### src/rtl/sram_arb_pkg.sv
// Shared types for the SRAM OBI arbiter: request/response payloads and
// the master-index width helper.
package sram_arb_pkg;

    typedef struct packed {
        logic [31:0] addr;
        logic        we;
        logic [3:0]  be;
        logic [31:0] wdata;
    } obi_req_t;

    typedef struct packed {
        logic [31:0] rdata;
    } obi_rsp_t;

    // A single master still needs a one-bit index.
    function automatic int id_width(int num_masters);
        return (num_masters > 1) ? $clog2(num_masters) : 1;
    endfunction

endpackage

### src/rtl/sram_obi_arbiter_if.sv
// Bus bundle around the arbiter: packed per-master request side plus the
// single SRAM-facing slave port. 'slave' is the arbiter's view.
interface sram_obi_arbiter_if #(
    parameter int NUM_MASTERS = 2
);
    logic [NUM_MASTERS-1:0]    m_req_i;
    logic [NUM_MASTERS-1:0]    m_gnt_o;
    logic [NUM_MASTERS*32-1:0] m_addr_i;
    logic [NUM_MASTERS-1:0]    m_we_i;
    logic [NUM_MASTERS*4-1:0]  m_be_i;
    logic [NUM_MASTERS*32-1:0] m_wdata_i;
    logic [NUM_MASTERS-1:0]    m_rvalid_o;
    logic [31:0]               m_rdata_o;
    logic                      s_req_o;
    logic                      s_gnt_i;
    logic [31:0]               s_addr_o;
    logic                      s_we_o;
    logic [3:0]                s_be_o;
    logic [31:0]               s_wdata_o;
    logic                      s_rvalid_i;
    logic [31:0]               s_rdata_i;
    logic                      rsp_err_o;

    modport slave (
        input  m_req_i, m_addr_i, m_we_i, m_be_i, m_wdata_i,
        output m_gnt_o, m_rvalid_o, m_rdata_o,
        output s_req_o, s_addr_o, s_we_o, s_be_o, s_wdata_o,
        input  s_gnt_i, s_rvalid_i, s_rdata_i,
        output rsp_err_o
    );

    modport master (
        output m_req_i, m_addr_i, m_we_i, m_be_i, m_wdata_i,
        input  m_gnt_o, m_rvalid_o, m_rdata_o,
        input  s_req_o, s_addr_o, s_we_o, s_be_o, s_wdata_o,
        output s_gnt_i, s_rvalid_i, s_rdata_i,
        input  rsp_err_o
    );

endinterface

### src/rtl/sram_obi_arbiter_fifo.sv
// In-order FIFO of granted master IDs used to route slave responses back.
// Push while full is accepted only together with a pop.
module obi_id_fifo #(
    parameter int DEPTH = 2,
    parameter int WIDTH = 1
) (
    input  logic             clk_i,
    input  logic             rst_ni,
    input  logic             push,
    input  logic             pop,
    input  logic [WIDTH-1:0] wdata,
    output logic             full,
    output logic             empty,
    output logic [WIDTH-1:0] head
);
    localparam int PTR_W = (DEPTH > 1) ? $clog2(DEPTH) : 1;
    localparam int CNT_W = $clog2(DEPTH + 1);

    logic [WIDTH-1:0] mem [DEPTH];
    logic [PTR_W-1:0] wr_ptr, rd_ptr;
    logic [CNT_W-1:0] count;
    logic             do_push, do_pop;

    assign full    = (count == CNT_W'(DEPTH));
    assign empty   = (count == '0);
    assign head    = mem[rd_ptr];
    assign do_pop  = pop && !empty;
    assign do_push = push && (!full || do_pop);

    always_ff @(posedge clk_i) begin
        if (do_push) begin
            mem[wr_ptr] <= wdata;
        end
    end

    // Pointers wrap explicitly so non-power-of-two depths stay correct.
    always_ff @(posedge clk_i) begin
        if (!rst_ni) begin
            wr_ptr <= '0;
            rd_ptr <= '0;
            count  <= '0;
        end else begin
            if (do_push) begin
                wr_ptr <= (wr_ptr == PTR_W'(DEPTH - 1)) ? '0 : wr_ptr + 1'b1;
            end
            if (do_pop) begin
                rd_ptr <= (rd_ptr == PTR_W'(DEPTH - 1)) ? '0 : rd_ptr + 1'b1;
            end
            if (do_push && !do_pop) begin
                count <= count + 1'b1;
            end else if (do_pop && !do_push) begin
                count <= count - 1'b1;
            end
        end
    end

endmodule

### src/rtl/sram_obi_arbiter.sv
// Round-robin arbiter sharing one SRAM OBI port between NUM_MASTERS
// requesters; responses are steered back in issue order via an ID FIFO.
module sram_obi_arbiter
    import sram_arb_pkg::*;
#(
    parameter int NUM_MASTERS     = 2,
    parameter int MAX_OUTSTANDING = 2,
    parameter int ID_W            = id_width(NUM_MASTERS)
) (
    input  logic                clk_i,
    input  logic                rst_ni,
    sram_obi_arbiter_if.slave   bus
);
    logic [ID_W-1:0] rr_ptr, winner, fifo_head;
    logic            any_req, can_issue, handshake, pop;
    logic            fifo_full, fifo_empty, rsp_err;
    obi_req_t        win_req;
    obi_rsp_t        rsp;

    // Scan downward so the lowest offset from rr_ptr is written last and wins.
    always_comb begin
        winner  = '0;
        any_req = |bus.m_req_i;
        for (int k = NUM_MASTERS - 1; k >= 0; k--) begin
            if (bus.m_req_i[(int'(rr_ptr) + k) % NUM_MASTERS]) begin
                winner = ID_W'((int'(rr_ptr) + k) % NUM_MASTERS);
            end
        end
    end

    always_comb begin
        win_req = '0;
        if (rst_ni && any_req) begin
            win_req.addr  = bus.m_addr_i[32*int'(winner) +: 32];
            win_req.we    = bus.m_we_i[winner];
            win_req.be    = bus.m_be_i[4*int'(winner) +: 4];
            win_req.wdata = bus.m_wdata_i[32*int'(winner) +: 32];
        end
    end

    // A response popping this cycle frees the slot for a new request.
    assign can_issue = !fifo_full || bus.s_rvalid_i;
    assign handshake = bus.s_req_o && bus.s_gnt_i;
    assign pop       = rst_ni && bus.s_rvalid_i && !fifo_empty;
    assign rsp.rdata = bus.s_rdata_i;

    assign bus.s_req_o   = rst_ni && any_req && can_issue;
    assign bus.s_addr_o  = win_req.addr;
    assign bus.s_we_o    = win_req.we;
    assign bus.s_be_o    = win_req.be;
    assign bus.s_wdata_o = win_req.wdata;
    assign bus.m_rdata_o = rsp.rdata;
    assign bus.rsp_err_o = rsp_err;

    always_comb begin
        bus.m_gnt_o    = '0;
        bus.m_rvalid_o = '0;
        if (handshake) begin
            bus.m_gnt_o[winner] = 1'b1;
        end
        if (pop) begin
            bus.m_rvalid_o[fifo_head] = 1'b1;
        end
    end

    always_ff @(posedge clk_i) begin
        if (!rst_ni) begin
            rr_ptr  <= '0;
            rsp_err <= 1'b0;
        end else begin
            if (handshake) begin
                rr_ptr <= (winner == ID_W'(NUM_MASTERS - 1)) ? '0 : winner + 1'b1;
            end
            if (bus.s_rvalid_i && fifo_empty) begin
                rsp_err <= 1'b1;
            end
        end
    end

    obi_id_fifo #(
        .DEPTH (MAX_OUTSTANDING),
        .WIDTH (ID_W)
    ) u_id_fifo (
        .clk_i  (clk_i),
        .rst_ni (rst_ni),
        .push   (handshake),
        .pop    (pop),
        .wdata  (winner),
        .full   (fifo_full),
        .empty  (fifo_empty),
        .head   (fifo_head)
    );

endmodule

### src/flat_wrapper.sv
// flat-port wrapper written by rule: the top's interface ports become plain ports
module sram_obi_arbiter_flat import sram_arb_pkg::*;
#(
    parameter int NUM_MASTERS     = 2,
    parameter int MAX_OUTSTANDING = 2,
    parameter int ID_W            = id_width(NUM_MASTERS)
)
  (clk_i, rst_ni, bus_m_req_i, bus_m_addr_i, bus_m_we_i, bus_m_be_i, bus_m_wdata_i, bus_m_gnt_o, bus_m_rvalid_o, bus_m_rdata_o, bus_s_req_o, bus_s_addr_o, bus_s_we_o, bus_s_be_o, bus_s_wdata_o, bus_s_gnt_i, bus_s_rvalid_i, bus_s_rdata_i, bus_rsp_err_o);
  sram_obi_arbiter_if #(.NUM_MASTERS(NUM_MASTERS)) bus_i ();
  input  logic clk_i;
  input  logic rst_ni;
  input wire logic [$bits(bus_i.m_req_i)-1:0] bus_m_req_i;
  input wire logic [$bits(bus_i.m_addr_i)-1:0] bus_m_addr_i;
  input wire logic [$bits(bus_i.m_we_i)-1:0] bus_m_we_i;
  input wire logic [$bits(bus_i.m_be_i)-1:0] bus_m_be_i;
  input wire logic [$bits(bus_i.m_wdata_i)-1:0] bus_m_wdata_i;
  output wire logic [$bits(bus_i.m_gnt_o)-1:0] bus_m_gnt_o;
  output wire logic [$bits(bus_i.m_rvalid_o)-1:0] bus_m_rvalid_o;
  output wire logic [$bits(bus_i.m_rdata_o)-1:0] bus_m_rdata_o;
  output wire logic [$bits(bus_i.s_req_o)-1:0] bus_s_req_o;
  output wire logic [$bits(bus_i.s_addr_o)-1:0] bus_s_addr_o;
  output wire logic [$bits(bus_i.s_we_o)-1:0] bus_s_we_o;
  output wire logic [$bits(bus_i.s_be_o)-1:0] bus_s_be_o;
  output wire logic [$bits(bus_i.s_wdata_o)-1:0] bus_s_wdata_o;
  input wire logic [$bits(bus_i.s_gnt_i)-1:0] bus_s_gnt_i;
  input wire logic [$bits(bus_i.s_rvalid_i)-1:0] bus_s_rvalid_i;
  input wire logic [$bits(bus_i.s_rdata_i)-1:0] bus_s_rdata_i;
  output wire logic [$bits(bus_i.rsp_err_o)-1:0] bus_rsp_err_o;
  assign bus_i.m_req_i = bus_m_req_i;
  assign bus_i.m_addr_i = bus_m_addr_i;
  assign bus_i.m_we_i = bus_m_we_i;
  assign bus_i.m_be_i = bus_m_be_i;
  assign bus_i.m_wdata_i = bus_m_wdata_i;
  assign bus_m_gnt_o = bus_i.m_gnt_o;
  assign bus_m_rvalid_o = bus_i.m_rvalid_o;
  assign bus_m_rdata_o = bus_i.m_rdata_o;
  assign bus_s_req_o = bus_i.s_req_o;
  assign bus_s_addr_o = bus_i.s_addr_o;
  assign bus_s_we_o = bus_i.s_we_o;
  assign bus_s_be_o = bus_i.s_be_o;
  assign bus_s_wdata_o = bus_i.s_wdata_o;
  assign bus_i.s_gnt_i = bus_s_gnt_i;
  assign bus_i.s_rvalid_i = bus_s_rvalid_i;
  assign bus_i.s_rdata_i = bus_s_rdata_i;
  assign bus_rsp_err_o = bus_i.rsp_err_o;
  sram_obi_arbiter #(.NUM_MASTERS(NUM_MASTERS), .MAX_OUTSTANDING(MAX_OUTSTANDING), .ID_W(ID_W)) u_core (.clk_i(clk_i), .rst_ni(rst_ni), .bus(bus_i));
endmodule
### config.mk
export PLATFORM = asap7
export DESIGN_NAME = sram_obi_arbiter_flat
export DESIGN_NICKNAME = d
export VERILOG_FILES = /design/src/rtl/sram_arb_pkg.sv /design/src/rtl/sram_obi_arbiter_if.sv /design/src/rtl/sram_obi_arbiter_fifo.sv /design/src/rtl/sram_obi_arbiter.sv /design/src/flat_wrapper.sv
export SDC_FILE = /design/constraint.sdc
export NUM_CORES = 1
export LEC_CHECK = 0
export BUFFER_PORTS_ARGS = -buffer_cell BUFx4_ASAP7_75t_R
export CAP_MARGIN = 15
export CORE_UTILIZATION = 26
export CORNER = WC
export CTS_CLUSTER_DIAMETER = 30
export CTS_CLUSTER_SIZE = 16
export DETAILED_ROUTE_END_ITERATION = 8
export PLACE_DENSITY = 0.63
export SYNTH_ARGS = -nofsm -noshare
export SYNTH_HDL_FRONTEND = slang
export SYNTH_SLANG_ARGS = --single-unit
export TNS_END_PERCENT = 5
### constraint.sdc
# times in ps, capacitances in fF
create_clock -name clk_i -period 440 [get_ports clk_i]
set_input_delay 22 -clock clk_i [delete_from_list [all_inputs] [get_ports clk_i]]
set_output_delay 22 -clock clk_i [all_outputs]
set_load 1 [all_outputs]
==> results of run 1 <==
==> metrics by stage <==
step           cell area (µm²)   util  std cells
3_3_place_gp              51.0  0.451        564
2_1_floorplan             30.3      -        318
6_report                  51.5  0.455        568
5_1_grt                   51.5  0.455        568
4_1_cts                   51.4  0.454        568
3_5_place_dp              51.0  0.451        564
==> layer usage <==
metal | vias up | track usage | wire length (µm)
M4 | 158 | 0.0345 | 136
M5 | 18 | 0.0446 | 118
M2 | 1516 | 0.161 | 375
M1 | 1324 | - | -
M3 | 266 | 0.127 | 401
M7 | - | 0 | 0
M6 | 0 | 0.00384 | 4
==> cell type report <==
| class | instances | share of cell area |
|---|---|---|
| repair buffers | 224 | 0.444 |
| clock buffers | 4 | 0.00737 |
| inverters | 7 | 0.00595 |
| multi-input cells | 246 | 0.448 |
| well taps | 78 | 0.0442 |
| flip-flops and latches | 9 | 0.0510 |
==> layout by cell type (no fill, tap or decap) <==
master,n
BUFx3,1
AO21x1,1
OAI21x1,2
XNOR2x1,1
AND3x1,4
BUFx2,3
DFFHQNx1,9
NOR2x1,1
OR2x2,4
NAND2x1,4
AND3x2,1
BUFx4f,2
AND4x2,1
AO21x2,1
OA21x2,74
XNOR2x2,1
OA211x2,1
BUFx4,221
AND2x4,1
AND2x2,145
OR3x1,1
BUFx5,1
INVx1,7
AOI21x1,3
==> how the worst min path moves through the flow <==
| stage | end | cells past startpoint | slack, ps | start |
|---|---|---|---|---|
| after floorplan | u_core.u_id_fifo.count[1]$_SDFFE_PN0P_ | 2 | 40 | bus_s_rvalid_i |
| after global placement | bus_m_rdata_o[10] | 0 | 44 | bus_s_rdata_i[10] |
| after detailed placement | bus_m_rdata_o[10] | 0 | 44 | bus_s_rdata_i[10] |
| after CTS | u_core.rr_ptr$_SDFFE_PN0P_ | 3 | 4 | rst_ni |
| after global routing | u_core.rr_ptr$_SDFFE_PN0P_ | 3 | 4 | rst_ni |
| final | u_core.rr_ptr$_SDFFE_PN0P_ | 3 | 4 | rst_ni |
==> cells by family (layout without fill, tap and decap cells) <==
kind of cell,after synthesis,in the layout,share of synthesized area
flops,9,9,0.0867
compound gates,82,82,0.278
simple gates,162,162,0.472
xor+xnor,2,2,0.0111
buf+inv,63,235,0.152
==> power by group <==
group          internal, mW  leakage (nW)  switching (mW)
clock                0.0112          5.89         0.00638
sequential           0.0218          24.8         0.00134
combinational        0.0652           858          0.0270
==> timing repair <==
action | CTS | global route
resized for setup | 0 | 4
hold buffers | 0 | 0
setup endpoints to repair | 0 | 49
==> tightest hold or removal path: stages <==
cell	delay, ps
BUFx4	41
OAI21x1	14
NOR2x1	12
==> flow_summary_export.csv, run 1 <==
group,metric,value,unit
critical_path,r2r_setup_slack,100,ps
critical_path,start_kind,"flip-flop",
critical_path,cp_cell_sequence,"AO21x2 > BUFx4f > AND2x2 > OA21x2 > BUFx4",
clock_tree,path_clk_slew,21,ps
logic_synthesis,postSynthAreaPerCell,0.0952,µm²
sta,tns,0,ps
logic_synthesis,yosysWarnings,1,
clock_tree,numCtsBuffers,3,
sta,maxSlewHeadroom,0.446,
detailed_routing,drtIter0Drc,12,
outcome,outcome,"complete, no violations",
clock_tree,cts_tree,"built",
critical_path,rr_worst_depth,4,
power_and_ir_drop,power.total,134,µW
layout,regArea,2.62,µm²
critical_path,r2r_end,"u_core.u_id_fifo.count[1]$_SDFFE_PN0P_",
clock_tree,cts.sinks,9,
layout,multi_input_area,23.1,µm²
logic_synthesis,synth_top_cell_by_area,"AND2x2",
critical_path,required,418,ps
detailed_routing,num_vias,3282,
detailed_routing,drcViolationCount,0,
logic_synthesis,synth_top_area_share,0.419,
global_routing,grt_max_degree,51,
critical_path,cp.depth,5,
critical_path,arrival,397,ps
sta,finalHoldViolCount,0,
logic_synthesis,synthTopCellsByArea,"AND2x2 42%, OA21x2 25%, BUFx2 13%, DFFHQNx1 8.7%, BUFx6f 1.4%",
sta,finalMaxSlewViolations,0,
global_routing,grt_pass1_vias,3280,
place,port_buffers,218,
logic_synthesis,yosysSeqAreaShare,0.0867,
logic_synthesis,synth-async-reset-ratio,0,
global_routing,track_usage,0.0743,
place,place_hpwl,873,µm
sta,skew,2.30,ps
sta,fin_ws,21.4,ps
clock_tree,htree_levels,1,
clock_tree,clock_path_buffers,2,
critical_path,critPathBufInv,2,
logic_synthesis,synth_common_cells,"145 x AND2x2, 74 x OA21x2, 53 x BUFx2",
critical_path,crit_end,"bus_s_addr_o[11]",
detailed_routing,viasPerCell,5.78,
die,ios,283,
critical_path,worstSetupPathType,"reg2out",
detailed_routing,first_pass_iters,2,
sta,finalCritPeriodShare,0.951,
logic_synthesis,synth_area,30.3,µm²
logic_synthesis,synthMostInstantiatedCell,"AND2x2",
min_path,hold_class,"in2reg",
detailed_routing,routedWlPerCell,1.82,µm
die,core-area,113,µm²
layout,diodes,0,
layout,drive_gt1_frac,0.933,
die,rows,39,
power_and_ir_drop,powerDensity,2600,mW/mm²
sta,fmax,2390,MHz
power_and_ir_drop,power_leakage,888,nW
clock_tree,insertion_delay,67,ps
place,pre_cts_ws,82.2,ps
logic_synthesis,synth.distinct_cells,20,
run,maxCapViolCount,0,
layout,syn_to_final_growth,70.0,%
clock_tree,clockRootBuffer,"BUFx4",
critical_path,critPathTopFamily,"buffers and inverters",
critical_path,path_max_fanout,38,
global_routing,overflow,0,
sta,rsz0062_at_grt,"false",
sta,min_period,419,ps
logic_synthesis,syn_inst,318,
logic_synthesis,ys.flop_type,"DFFHQNx1",
power_and_ir_drop,ir_drop,0.00102,V
critical_path,r2r_start,"u_core.u_id_fifo.count[1]$_SDFFE_PN0P_",
place,gp_congestion,0.544,
die,dieWidth,12.8,µm
logic_synthesis,ys_seq_elements,9,
critical_path,slowest_delay,91,ps
logic_synthesis,synth_fp_nets,494,
sta,holdWs,3.55,ps
die,floorplan.initialDensity,0.267,
die,dieArea,164,µm²
critical_path,worst_path_max_delay_cell,"DFFHQNx1",
die,die_y,12.8,µm
clock_tree,cts_setup_buffers,0,
global_routing,grt_pass1_wl,1600,µm
sta,setup_viol,0,
detailed_routing,drt-total-wl,1040,µm
sta,worstMarginPinSlew,177,ps
layout,fillerInstances,637,
critical_path,end_kind,"output port",
critical_path,setup.worst_path.start,"u_core.rr_ptr$_SDFFE_PN0P_",
layout,num-nets-final,667,
detailed_routing,postRouteAntennaNets,0,
Note: power is estimated with default switching activity, not from simulation.
==> inputs of run 2 (changes only) <==
--- a/config.mk
+++ b/config.mk
@@ -5,15 +5,17 @@
 export SDC_FILE = /design/constraint.sdc
 export NUM_CORES = 1
 export LEC_CHECK = 0
-export BUFFER_PORTS_ARGS = -buffer_cell BUFx4_ASAP7_75t_R
 export CAP_MARGIN = 15
 export CORE_UTILIZATION = 26
 export CORNER = WC
 export CTS_CLUSTER_DIAMETER = 30
 export CTS_CLUSTER_SIZE = 16
 export DETAILED_ROUTE_END_ITERATION = 8
-export PLACE_DENSITY = 0.63
+export DONT_BUFFER_PORTS = 1
+export PLACE_DENSITY = 0.41
 export SYNTH_ARGS = -nofsm -noshare
 export SYNTH_HDL_FRONTEND = slang
+export SYNTH_HIERARCHICAL = 1
+export SYNTH_MINIMUM_KEEP_SIZE = 0
 export SYNTH_SLANG_ARGS = --single-unit
 export TNS_END_PERCENT = 5
==> run 2 against run 1 <==
- register-to-register slack lost 66 ps
- core utilization shrank 21 points
- final cell count shrank 36%
- sequential power is essentially flat
- area after synthesis grew 8.6%
- die area grew 7.3%
- worst setup slack gained 13 ps
- clock-buffer cell count is the same
- synthesized cell count grew 2.5%
- maximum frequency grew 3.2%
- critical path type is now reg2reg
- largest cell class unchanged
==> flow_summary_export.csv, run 2 <==
group,metric,value,unit
outcome,outcome,"complete, no violations",
critical_path,required,494,ps
logic_synthesis,synth_fp_nets,502,
place,place_hpwl,656,µm
clock_tree,hold_buffers,4,
die,die_y,13.2,µm
global_routing,grt_max_degree,73,
critical_path,critPathTopFamily,"compound AO/OA/AOI/OAI gates",
layout,final_common_cell,"AND2x2",
logic_synthesis,ys.flop_type,"DFFHQNx1",
layout,fin_cells,365,
die,dieArea,175,µm²
die,dieWidth,13.2,µm
sta,min_period,406,ps
power_and_ir_drop,power_leakage,464,nW
place,gp_congestion,0.532,
sta,maxSlewHeadroom,0.320,
logic_synthesis,synth_top_cell_by_area,"AND2x2",
critical_path,slowest_delay,101,ps
power_and_ir_drop,ir_drop,0.000816,V
global_routing,track_usage,0.0510,
logic_synthesis,synth-async-reset-ratio,0,
sta,setup_viol,0,
detailed_routing,drt-total-wl,796,µm
sta,rsz0062_at_grt,"false",
detailed_routing,drcViolationCount,0,
critical_path,critPathBufInv,3,
run,maxCapViolCount,0,
logic_synthesis,synth_top_area_share,0.367,
min_path,hold_class,"in2reg",
die,ios,283,
critical_path,end_kind,"flip-flop",
clock_tree,cts_setup_buffers,0,
clock_tree,insertion_delay,68,ps
detailed_routing,drt-m2-wl,265,µm
logic_synthesis,synth_area,32.9,µm²
global_routing,grt_pass1_vias,2498,
detailed_routing,viasPerCell,6.64,
sta,finalHoldViolCount,0,
critical_path,start_kind,"flip-flop",
clock_tree,clock_path_buffers,2,
detailed_routing,dr_wl_m4,111,µm
clock_tree,htree_levels,1,
die,core-area,124,µm²
clock_tree,ctsResizeCount,0,
detailed_routing,routedWlPerCell,2.18,µm
detailed_routing,m3_wirelength,289,µm
global_routing,overflow,0,
die,floorplan.initialDensity,0.266,
clock_tree,cts_tree,"built",
logic_synthesis,synth_common_cells,"138 x AND2x2, 75 x OA21x2, 42 x BUFx2",
critical_path,worst_path_max_delay_cell,"DFFHQNx1",
place,port_buffers,0,
clock_tree,cts.sinks,9,
logic_synthesis,yosysSeqAreaShare,0.0798,
place,dp.cells,357,
clock_tree,path_clk_slew,24,ps
sta,fmax,2470,MHz
critical_path,path_max_fanout,5,
sta,tns,0,ps
logic_synthesis,syn_inst,326,
logic_synthesis,synth.distinct_cells,26,
die,rows,41,
detailed_routing,postRouteAntennaNets,0,
power_and_ir_drop,powerDensity,3270,mW/mm²
sta,finalCritPeriodShare,0.922,
global_routing,grt_pass1_wl,1190,µm
layout,fillerInstances,558,
layout,diodes,0,
logic_synthesis,ys_seq_elements,9,
logic_synthesis,synthTopCellsByArea,"AND2x2 37%, OA21x2 23%, BUFx2 9.3%, DFFHQNx1 8.0%, BUFx12f 5.6%",
clock_tree,clockRootBuffer,"BUFx4",
sta,skew,3.31,ps
detailed_routing,drtIter0Drc,22,
critical_path,arrival,460,ps
logic_synthesis,yosysWarnings,34,
logic_synthesis,synthMostInstantiatedCell,"AND2x2",
layout,num-nets-final,460,
critical_path,worstSetupPathType,"reg2reg",
detailed_routing,num_vias,2424,
layout,mostFrequentLayoutCells,"138 x AND2x2, 75 x OA21x2, 11 x INVx1",
clock_tree,numCtsBuffers,3,
detailed_routing,first_pass_iters,2,
logic_synthesis,postSynthAreaPerCell,0.101,µm²
critical_path,cp_cell_sequence,"INVx2 > AND2x2 > INVx1 > OA211x2 > INVx1 > AO31x2 > AND2x2 > OA21x2",
sta,worstMarginPinSlew,218,ps
sta,finalMaxSlewViolations,0,
layout,drive_gt1_frac,0.873,
layout,syn_to_final_growth,-6.08,%
==> run 2: changes by cell type after synthesis, sizes merged, moves of 2 or more <==
cell	previous run	this run
INV	7	13
AND3	5	2
AOI21	3	0
AND2	146	148
AO21	2	4
NAND2	4	2
NOR2	1	3
OR2	4	2
==> run 2: tightest hold or removal path: stages <==
cell and delay (ps):
BUFx2 23, AO21x1 28, AND2x2 28
==> run 2: path summary, 6_finish.rpt <==
path,from,to,slack (ps),cells past startpoint
worst max-delay path,u_core/u_id_fifo/count[1]$_SDFFE_PN0P_,u_core/u_id_fifo/wr_ptr$_SDFFE_PN0P_,34,8
worst max register to register,u_core/u_id_fifo/count[1]$_SDFFE_PN0P_,u_core/u_id_fifo/wr_ptr$_SDFFE_PN0P_,34,8
worst min register to register,u_core/u_id_fifo/mem[1]$_DFFE_PP_,u_core/u_id_fifo/mem[1]$_DFFE_PP_,102,2
worst min-delay path,bus_s_rvalid_i,u_core/bus.rsp_err_o$_SDFFE_PN0P_,14,3
==> run 2: logic make-up after synthesis <==
kind of cell              after synthesis  share of synthesized area
DFF                                     9                     0.0798
and+or+nand+nor                       161                      0.450
xor gates and xnor gates                2                     0.0106
AOI/OAI and AO/OA                      84                      0.265
buffers and inverters                  70                      0.194
==> run 2: stage by stage <==
step                instance area, µm²  setup slack (ps)  total power, mW  hold slack [ps]   util
global placement                  30.1              33.2           0.0770             26.1  0.243
floorplan                         32.9              12.2           0.0837             24.7      -
finish                            30.9              34.3            0.101             13.6  0.250
CTS                               30.9              35.3            0.102             13.3  0.250
global route                      30.9              23.5            0.105             14.9  0.250
detailed placement                30.1              31.1           0.0770             26.0  0.243
==> run 2: cell type report <==
class | instances | area (µm²) | area share
timing repair buffer | 10 | 0.802 | 0.0260
inverter | 13 | 0.685 | 0.0222
sequential | 9 | 2.62 | 0.0850
clock buffer | 4 | 0.510 | 0.0165
tap | 82 | 2.39 | 0.0774
multi-input combinational | 247 | 23.9 | 0.773
==> run 2: per-layer routing <==
layer,part of all wire,vias to the layer above,global-route usage
M6,0.014,0,0.00882
M7,0,-,0
M3,0.36,250,0.0819
M4,0.14,151,0.0281
M1,-,913,-
M2,0.33,1084,0.0991
M5,0.15,26,0.0424
==> run 2: report_power, final <==
group | internal, mW | total (mW) | switching, mW | leakage (nW)
combinational | 0.0309 | 0.0531 | 0.0218 | 430
sequential | 0.0222 | 0.0234 | 0.00116 | 24.9
clock | 0.0169 | 0.0244 | 0.00744 | 9.19
total | 0.0701 | 0.101 | 0.0304 | 464
==> inputs of run 3 (changes only) <==
==> constraint.sdc (replaced) <==
# times in ps, capacitances in fF
create_clock -name clk_i -period 440 [get_ports clk_i]
set_input_delay 22 -clock clk_i [delete_from_list [all_inputs] [get_ports clk_i]]
set_output_delay 22 -clock clk_i [all_outputs]
set_load 5 [all_outputs]
==> run 3 against run 2 <==
- non-clock buffer count down 1
- critical endpoint is now bus_s_addr_o[28]
- clock skew fell by 0.93 ps
- critical path depth decreased by 4
- design area fell by 0.33%
- combinational power up 31%
- largest power group unchanged
- die area did not move
- via count down 0.66%
- clock-buffer cell count unchanged
- register-to-register slack better by 3 ps
- worst hold slack got worse by 0.11 ps
==> flow_summary_export.csv, run 3 (synthesis gave the netlist of run 2 again) <==
group,metric,value,unit
detailed_routing,postRouteAntennaNets,0,
power_and_ir_drop,powerDensity,3620,mW/mm²
critical_path,start_kind,"flip-flop",
place,pre_cts_ws,31.9,ps
sta,finalMaxSlewViolations,0,
sta,worstMarginPinSlew,173,ps
sta,min_period,432,ps
clock_tree,numCtsBuffers,3,
die,dieWidth,13.2,µm
critical_path,worstSetupPathType,"reg2out",
detailed_routing,drt-total-wl,805,µm
die,floorplan.initialDensity,0.266,
layout,diodes,0,
detailed_routing,num_vias,2408,
place,port_buffers,0,
sta,finalCritPeriodShare,0.981,
global_routing,track_usage,0.0510,
layout,multi_input_area,23.9,µm²
detailed_routing,routedWlPerCell,2.21,µm
critical_path,required,418,ps
clock_tree,cts.sinks,9,
min_path,hold_class,"in2reg",
layout,mostFrequentLayoutCells,"138 x AND2x2, 75 x OA21x2, 11 x INVx1",
power_and_ir_drop,power.total,111,µW
layout,num-nets-final,459,
place,place_hpwl,652,µm
sta,fin_ws,8.28,ps
die,core-area,124,µm²
sta,skew,2.38,ps
layout,regArea,2.62,µm²
layout,drive_gt1_frac,0.872,
sta,maxSlewHeadroom,0.460,
detailed_routing,drcViolationCount,0,
place,gp_congestion,0.533,
power_and_ir_drop,ir_drop,0.000785,V
die,rows,41,
global_routing,grt_pass1_wl,1180,µm
sta,fmax,2320,MHz
outcome,outcome,"complete, no violations",
critical_path,path_max_fanout,72,
sta,finalHoldViolCount,0,
sta,rsz0062_at_grt,"false",
clock_tree,cts_tree,"built",
sta,setup_viol,0,
run,maxCapViolCount,0,
sta,tns,0,ps
detailed_routing,viasPerCell,6.62,
global_routing,grt_pass1_vias,2457,
critical_path,arrival,410,ps
layout,syn_to_final_growth,-6.39,%
power_and_ir_drop,power_leakage,461,nW
critical_path,end_kind,"output port",
detailed_routing,drtIter0Drc,37,
die,ios,283,
layout,final_common_cell,"AND2x2",
clock_tree,clock_path_buffers,2,
global_routing,overflow,0,
die,die_y,13.2,µm
die,dieArea,175,µm²
clock_tree,clockRootBuffer,"BUFx4",
detailed_routing,first_pass_iters,3,
clock_tree,htree_levels,1,
clock_tree,insertion_delay,67,ps
global_routing,grt_max_degree,73,
clock_tree,path_clk_slew,21,ps
layout,fillerInstances,561,
layout,post-route-util,0.249,
[run 3: routing by layer]
layer	global-route usage	up-vias	wire (µm)
M5	0.0420	26	122
M1	-	912	-
M3	0.0833	249	291
M2	0.103	1068	278
M7	0	-	0
M6	0.00882	0	11
M4	0.0218	153	101
[run 3: path summary, 6_finish.rpt]
check                                                       startpoint                                   end  slack, ps  cells after the start
worst max-delay path                        u_core/rr_ptr$_SDFFE_PN0P_                      bus_s_addr_o[28]          8                      4
worst min-delay path                                    bus_s_rvalid_i     u_core/bus.rsp_err_o$_SDFFE_PN0P_         14                      3
worst max register to register  u_core/u_id_fifo/count[1]$_SDFFE_PN0P_  u_core/u_id_fifo/wr_ptr$_SDFFE_PN0P_         37                      8
worst min register to register       u_core/u_id_fifo/mem[1]$_DFFE_PP_     u_core/u_id_fifo/mem[1]$_DFFE_PP_        102                      2
[run 3: worst max-delay path: stages (launching register included)]
cell      delay [ps]
DFFHQNx1          83
AO21x2            67
INVx8             45
AND2x2            58
OA21x2            49
[run 3: report_power, final]
| group | switching [mW] | leakage, nW | internal, mW |
|---|---|---|---|
| sequential | 0.00116 | 24.9 | 0.0222 |
| combinational | 0.0381 | 430 | 0.0313 |
| clock | 0.00685 | 5.89 | 0.0113 |
| total | 0.0461 | 461 | 0.0648 |
[run 3: cell type report]
type	instances	area share
clock buffers	4	0.0123
repair buffers	9	0.0270
inverters	13	0.0223
flip-flops and latches	9	0.0853
well taps	82	0.0777
multi-input cells	247	0.775
[run 3: stage by stage]
step | hold WS, ps | instance area (µm²) | instances
3_5_place_dp | 27.0 | 30.0 | 356
3_3_place_gp | 25.8 | 30.0 | 356
6_report | 13.5 | 30.8 | 364
5_1_grt | 14.6 | 30.8 | 364
2_1_floorplan | 24.7 | 32.9 | 326
4_1_cts | 13.3 | 30.7 | 364
[run 3: what timing repair did]
action	4_1_cts	5_1_grt
gates resized for setup	0	2
endpoints found under the hold margin	7	0
hold buffers	4	0
endpoints found under the setup margin	0	4
setup buffers	0	0
